## src/rtl/cpu_pkg.sv

```systemverilog
// cpu_pkg: shared word width, opcode and PCSrc encodings, instruction field positions.
package cpu_pkg;
    localparam int WORD_W = 16;
    typedef enum logic [3:0] {
        OP_AND, OP_OR, OP_XOR, OP_NOT, OP_ADD, OP_SUB, OP_SHL, OP_SHR,
        OP_LD, OP_SV, OP_LI, OP_BEQ, OP_BNE, OP_JMP, OP_CALL, OP_RET
    } opcode_e;
    typedef enum logic [1:0] {PC_INC, PC_BRANCH, PC_JUMP, PC_RET} pcsrc_e;
    localparam int OPC_HI = 15;
    localparam int OPC_LO = 12;
    localparam int JMP_HI = 11;
    localparam int BR_HI = 5;
    localparam int BR_LO = 1;
    localparam int MODE_BIT = 0;
    function automatic logic [WORD_W-1:0] sext_br(input logic [BR_HI-BR_LO:0] off);
        return {{(WORD_W-BR_HI+BR_LO-1){off[BR_HI-BR_LO]}}, off};
    endfunction
endpackage

```

## src/rtl/return_addr_stack.sv

```systemverilog
// return_addr_stack: circular return-address stack; a push when full overwrites the oldest entry.
module return_addr_stack
    import cpu_pkg::*;
#(
    parameter int DEPTH = 4,
    parameter logic [WORD_W-1:0] EMPTY_VAL = '0
) (
    input  logic              clock,
    input  logic              reset,
    input  logic              push,
    input  logic              pop,
    input  logic [WORD_W-1:0] push_data,
    output logic [WORD_W-1:0] pop_data,
    output logic              overflow,
    output logic              underflow
);
    localparam int AW = $clog2(DEPTH);
    logic [WORD_W-1:0] mem_q [DEPTH];
    logic [WORD_W-1:0] mem_d [DEPTH];
    logic [AW-1:0] top_q, top_d;
    logic [AW:0] cnt_q, cnt_d;
    logic full, empty;
    assign full = cnt_q == (AW+1)'(DEPTH);
    assign empty = cnt_q == '0;
    assign overflow = push && full;
    assign underflow = pop && empty;
    assign pop_data = empty ? EMPTY_VAL : mem_q[top_q - AW'(1)];
    always_comb begin
        mem_d = mem_q;
        top_d = top_q;
        cnt_d = cnt_q;
        if (push) begin
            mem_d[top_q] = push_data;
            top_d = top_q + AW'(1);
            cnt_d = full ? cnt_q : cnt_q + (AW+1)'(1);
        end else if (pop && !empty) begin
            top_d = top_q - AW'(1);
            cnt_d = cnt_q - (AW+1)'(1);
        end
    end
    always_ff @(posedge clock) begin
        mem_q <= mem_d;
        if (reset) begin
            top_q <= '0;
            cnt_q <= '0;
        end else begin
            top_q <= top_d;
            cnt_q <= cnt_d;
        end
    end
endmodule

```

## src/rtl/instr_fetch_unit.sv

```systemverilog
// instr_fetch_unit: PC, next-PC mux, instruction-memory fetch handshake and instruction register.
// Define INSTR_FETCH_RAS_EN to use the internal return-address stack instead of ret_addr_ext.
module instr_fetch_unit
    import cpu_pkg::*;
#(
    parameter logic [WORD_W-1:0] RESET_PC = 16'h0000,
    parameter int RAS_DEPTH = 4
) (
    input  logic              clock,
    input  logic              reset,
    input  logic              enIF,
    input  logic [1:0]        PCSrc,
    input  logic [WORD_W-1:0] ret_addr_ext,
    output logic [WORD_W-1:0] imem_addr,
    output logic              imem_req,
    input  logic [WORD_W-1:0] imem_rdata,
    input  logic              imem_ack,
    output logic [WORD_W-1:0] instr,
    output logic [3:0]        OPCODE,
    output logic              modeBit,
    output logic [WORD_W-1:0] pc,
    output logic              fetch_done,
    output logic              ras_err
);
    typedef enum logic [1:0] {IDLE, REQ, DONE} state_e;
    state_e state_q, state_d;
    logic [WORD_W-1:0] pc_q, pc_d, instr_q, instr_d, ret_addr;
    logic first_q, first_d, advance;
    // The very first fetch after reset reads RESET_PC itself, so it skips the PC update.
    assign advance = state_q == IDLE && enIF && !first_q;
`ifdef INSTR_FETCH_RAS_EN
    logic push, pop, ovf, unf, ras_err_q, ras_err_d;
    assign push = advance && PCSrc == PC_JUMP && instr_q[OPC_HI:OPC_LO] == OP_CALL;
    assign pop = advance && PCSrc == PC_RET;
    assign ras_err_d = ras_err_q | ovf | unf;
    assign ras_err = ras_err_q;
    return_addr_stack #(.DEPTH(RAS_DEPTH), .EMPTY_VAL(RESET_PC)) u_ras (
        .clock     (clock),
        .reset     (reset),
        .push      (push),
        .pop       (pop),
        .push_data (pc_q + WORD_W'(1)),
        .pop_data  (ret_addr),
        .overflow  (ovf),
        .underflow (unf)
    );
    always_ff @(posedge clock) ras_err_q <= reset ? 1'b0 : ras_err_d;
`else
    assign ret_addr = ret_addr_ext;
    assign ras_err = 1'b0;
`endif
    always_comb begin
        state_d = state_q;
        pc_d = pc_q;
        instr_d = instr_q;
        first_d = first_q;
        if (state_q == IDLE && enIF) begin
            state_d = REQ;
            first_d = 1'b0;
        end
        if (advance)
            pc_d = PCSrc == PC_INC    ? pc_q + WORD_W'(1) :
                   PCSrc == PC_BRANCH ? pc_q + sext_br(instr_q[BR_HI:BR_LO]) :
                   PCSrc == PC_JUMP   ? {pc_q[WORD_W-1:JMP_HI+1], instr_q[JMP_HI:0]} : ret_addr;
        if (state_q == REQ && imem_ack) begin
            state_d = DONE;
            instr_d = imem_rdata;
        end
        if (state_q == DONE) state_d = IDLE;
    end
    always_ff @(posedge clock) begin
        if (reset) begin
            state_q <= IDLE;
            pc_q <= RESET_PC;
            instr_q <= '0;
            first_q <= 1'b1;
        end else begin
            state_q <= state_d;
            pc_q <= pc_d;
            instr_q <= instr_d;
            first_q <= first_d;
        end
    end
    assign imem_addr = pc_q;
    assign pc = pc_q;
    assign imem_req = state_q == REQ;
    assign fetch_done = state_q == DONE;
    assign instr = instr_q;
    assign OPCODE = instr_q[OPC_HI:OPC_LO];
    assign modeBit = instr_q[MODE_BIT];
endmodule
```

## config.mk

```make
export PLATFORM = ihp-sg13g2
export DESIGN_NAME = instr_fetch_unit
export DESIGN_NICKNAME = d
export VERILOG_FILES = /design/src/rtl/cpu_pkg.sv /design/src/rtl/return_addr_stack.sv /design/src/rtl/instr_fetch_unit.sv
export SDC_FILE = /design/constraint.sdc
export NUM_CORES = 1
export LEC_CHECK = 0
export BUFFER_PORTS_ARGS = -buffer_cell sg13g2_buf_1
export CORE_ASPECT_RATIO = 0.7
export CORE_MARGIN = 25
export CORE_UTILIZATION = 59
export CTS_CLUSTER_SIZE = 7
export DETAILED_ROUTE_END_ITERATION = 8
export GPL_TIMING_DRIVEN = 0
export PLACE_DENSITY = 0.89
export SLEW_MARGIN = 20
export SYNTH_ARGS = -nofsm -noshare
export SYNTH_HDL_FRONTEND = slang
export SYNTH_SLANG_ARGS = --single-unit
```

## constraint.sdc

```tcl
create_clock -name clock -period 4.37 [get_ports clock]
set_input_delay 0.2185 -clock clock [delete_from_list [all_inputs] [get_ports clock]]
set_output_delay 0.2185 -clock clock [all_outputs]
set_load 0.02 [all_outputs]
```

Yosys cells after proc, flatten, opt, wreduce, memory -nomap -nowiden. Index checks and enable logic that the tools add are counted.

$add $sub $neg: 2. Equal/unequal tests: 5. Multiplexer cells: 5. Reductions and logical operators: 10.

Operators with widths (number): 2-to-1 mux 16 bit (3); adder 16 x 1 -> 16 bit, second input constant (1); adder 16 bit (1); equality test 2 x 1 -> 1 bit, second input constant (2); equality test 2 bit, second input constant (2); zero test 2 bit (2); 2-to-1 mux 2 bit (2); logical AND 1 bit (3); != test 3 bit, second input constant (1); OR reduction 3 bit (1); AND reduction 2 bit (1); nonzero test 2 bit (1); OR reduction 2 bit (1); zero test 1 bit (1).

Flip-flop bits (word level): 35. Input port bits: 38. Word-level logic and storage cells: 28.

Depth between registers and ports, before layout.
Word-level depth: 4. Mapped depth: 8.

Worst setup path after synthesis. OpenSTA, ideal clock, no wires.

Path type: register to register. From: register pc_q[0] (netlist: imem_addr[0]). To: register pc_q[13] (netlist: imem_addr[13]). Arrival time: 1.412 ns. Data required time: 4.251 ns. Setup slack: 2.839 ns. Stages on the path, launching flop included: 8. Buffers on the path: 0. Period minus slack after synthesis: 1.531 ns. Cells stage by stage: dfrbpq_1 > a22oi_1 > o21ai_1 > a221oi_1 > nor3_2 > mux2_1 > mux2_1 > a21o_1.

Longest elaborated chain between the ends: 3. Elaborated cells between the ends (all ways): 4.

Ends and longest elaborated chain: start: declaration (line instr_fetch_unit.sv:27) `logic [WORD_W-1:0] pc_q, pc_d, instr_q, instr_d, ret_addr;`; start signal: assignment (line instr_fetch_unit.sv:79) `pc_q <= pc_d;`; adder 16 bit (line instr_fetch_unit.sv:63) `PCSrc == PC_BRANCH ? pc_q + sext_br(instr_q[BR_HI:BR_LO]) :`; 2-to-1 mux 16 bit (line instr_fetch_unit.sv:63); 2-to-1 mux 16 bit * (line instr_fetch_unit.sv:62) `pc_d = PCSrc == PC_INC ? pc_q + WORD_W'(1) :`.

Mark *: on every way between the ends. The rest lies on a longest branch, timed or not. A chain may end at the register's enable or synchronous reset.

Worst setup path after layout.
From: register pc_q[1] (netlist: imem_addr[1]). To: register pc_q[10] (netlist: imem_addr[10]).

Same word-level chain as after synthesis.

==> out/qor.yml <==
synth-simple-area-share_pct: 27.6
core_area_sq_um: 8420
gp_congestion: 0.525
power.leakage_nw: 153
path_max_fanout: 8
synth_cell_type_count: 35
ys_top_cells_by_area: "dfrbpq_1 (33%), nand2_1 (7.9%), a21oi_1 (6.4%)"
wl_metal3_um: 6970
fin_setup_tns_ns: 0
relSlewSlack_pct: 75.2
ant_nets: 0
synth-xor-area-share_pct: 4.18
report.final.slew_viol_count: 0
vias: 3441
antennaDiodeCount: 0
die_x_um: 162
grt_use_total_pct: 9.57
cts_made_buffers: 9
final_nets: 598
holdBufCountCts: 0
viasPerCell: 6.11
cts-resized-gates: 0
path_clk_slew_ns: 0.05
root_buffer: "buf_4"
hold_viol: 0
ys_ff_latch: 35
start_util_pct: 61.8
antenna_found_initial: 0
yosysSeqAreaShare_pct: 32.9
drc: 0
power_density_nw_per_um2: 120
die-area_sq_um: 20900
synth_compound_area_share_pct: 19.2
yosysTopAreaCell: "dfrbpq_1"
cts_tree: "built"
cp.required_ns: 4.48
critical_path_class: "reg2reg"
clock_latency_ns: 0.23
cap_violations: 0
vdd_drop_max_mv: 1.40
max_slew.worst_pin.slew_ns: 0.623
rsz0062_at_grt: "no"
post-route-util_pct: 76.6
setup_viol: 0
synth.top_cell.area_share_pct: 32.9
fin_crit_ns: 2.13
portBuffers: 91
drv_fanout: 0
htree_levels: 3
status: "completed"
synth_comb_area_leader: "simple AND/OR/NAND/NOR gates"
synth_area_sq_um: 5210
die_y_um: 129
wl_um: 14800
cts.sinks: 35
pin_count: 94
fin_crit_sh_pct: 48.6
firstDrtPassIters: 4
layout-drive-gt1-share_pct: 3.02
grt_max_degree: 9
hpwl_um: 12100
hold_path.class: "in2reg"
cp-start-kind: "register"
nWellTaps: 0
clock_skew_ns: 0.00850
overflow: 0
metal2Wirelength_um: 6630
cts_setup_buffers: 0
synthCells: 399
avgRoutedWirePerCell_um: 26.3
syn2layout_area_growth_pct: 23.9
drtIter0Drc: 244
metal4_length_um: 1020
clock.fmax_mhz: 470
grt_pass1_vias: 3262
synth.avg_cell_area_sq_um: 13.0
ys_warn_count: 1
crit_path_end_kind: "register"
ctsLongestPathBuffers: 2
grt_pass1_wl_um: 22200
synth.mux.area_fraction_pct: 6.76
cp.arrival_ns: 2.23
rows: 20
==> Yosys cell counts <==
master    instances
tielo             1
and2_1            9
buf_8             1
nand3_1           7
nor3_2            1
buf_2             1
inv_2             1
and4_2            1
nand2_1          57
nand3b_1          2
a22oi_1          10
nor2_1           32
a221oi_1         12
and3_1            7
tiehi             1
or3_1             2
inv_1            21
xor2_1            2
nor2b_1           6
or2_1             5
nor4_1            8
or4_1             1
mux2_2            1
mux4_1            3
dfrbpq_1         35
o21ai_1          32
nand2b_1         10
nand4_1           4
buf_1            40
buf_4             2
a21oi_1          37
a21o_1            7
mux2_1           12
nor3_1           15
xnor2_1          13
==> final cells by class <==
class / count / area [sq um]
sequential: 35 / 1710
clock inverter: 5 / 27.2
clock buffer: 9 / 131
timing repair buffer: 116 / 842
buffer: 44 / 352
multi-input combinational: 296 / 3000
tie: 36 / 261
inverter: 22 / 122
fill: 398 / 1970
==> report_power, final <==
part | switching [mW] | internal (mW)
logic | 0.0906 | 0.0547
clock network | 0.0855 | 0.0790
registers | 0.0105 | 0.452
total | 0.187 | 0.586
==> sequential cells by signal, summed over array words and instances (netlist names) <==
signal and count:
first_q 1, state_q 2, instr 16, imem_addr 16
==> placed cells by master, fill, tap and decap left out, types with 7 or more instances in the layout <==
cell	instances
and3_1	7
nor2_1	32
a21o_1	7
dfrbpq_1	35
nand2_1	57
nor3_1	15
a22oi_1	10
xnor2_1	13
a221oi_1	12
inv_1	26
buf_1	156
buf_4	11
and2_1	9
nor4_1	8
o21ai_1	32
nand2b_1	10
mux2_1	12
a21oi_1	37
nand3_1	7
tiehi	35
==> stage by stage <==
| step | total power, mW | hold slack (ns) | instance area (sq um) | setup slack, ns | instances |
|---|---|---|---|---|---|
| after floorplan | 0.559 | 0.301 | 5450 | 2.84 | 433 |
| after global placement | 0.600 | 0.293 | 6110 | 2.54 | 524 |
| after detailed placement | 0.610 | 0.297 | 6290 | 2.47 | 549 |
| after CTS | 0.771 | 0.136 | 6450 | 2.39 | 563 |
| after global routing | 0.800 | 0.128 | 6450 | 2.18 | 563 |
| final | 0.773 | 0.146 | 6450 | 2.24 | 563 |
==> cell families (layout without fill, tap and decap cells) <==
| logic type | count (synthesis) | count (layout) |
|---|---|---|
| buffers and inverters | 66 | 196 |
| other | 2 | 36 |
| AND/OR/NAND/NOR | 167 | 167 |
| multiplexers | 16 | 16 |
| AO/OA/AOI/OAI | 98 | 98 |
| flip-flops | 35 | 35 |
| XOR/XNOR | 15 | 15 |
==> routing by layer <==
metal	GRT usage (%)	share of wire (%)	vias up
Metal1	-	-	1676
Metal3	15.9	47	197
Metal2	22.8	45	1548
Metal5	0.119	1.2	-
Metal4	0.314	6.9	20
==> worst paths after layout <==
| kind | start | endpoint | slack (ns) | cells past startpoint |
|---|---|---|---|---|
| setup / recovery | imem_addr[1] | imem_addr[10] | 2.24 | 8 |
| hold / removal | imem_rdata[15] | instr[15] | 0.15 | 3 |
| setup reg to reg | imem_addr[1] | imem_addr[10] | 2.24 | 8 |
| hold reg to reg | instr[15] | instr[15] | 0.31 | 2 |
==> critical path: stages, from the launching register on <==
cell and delay (ns):
dfrbpq_1 0.18, buf_1 0.14, a22oi_1 0.20, o21ai_1 0.19, a221oi_1 0.56, nand3_1 0.36
nor3_1 0.20, or4_1 0.13, o21ai_1 0.05
Power figures use the tool's default switching activity.
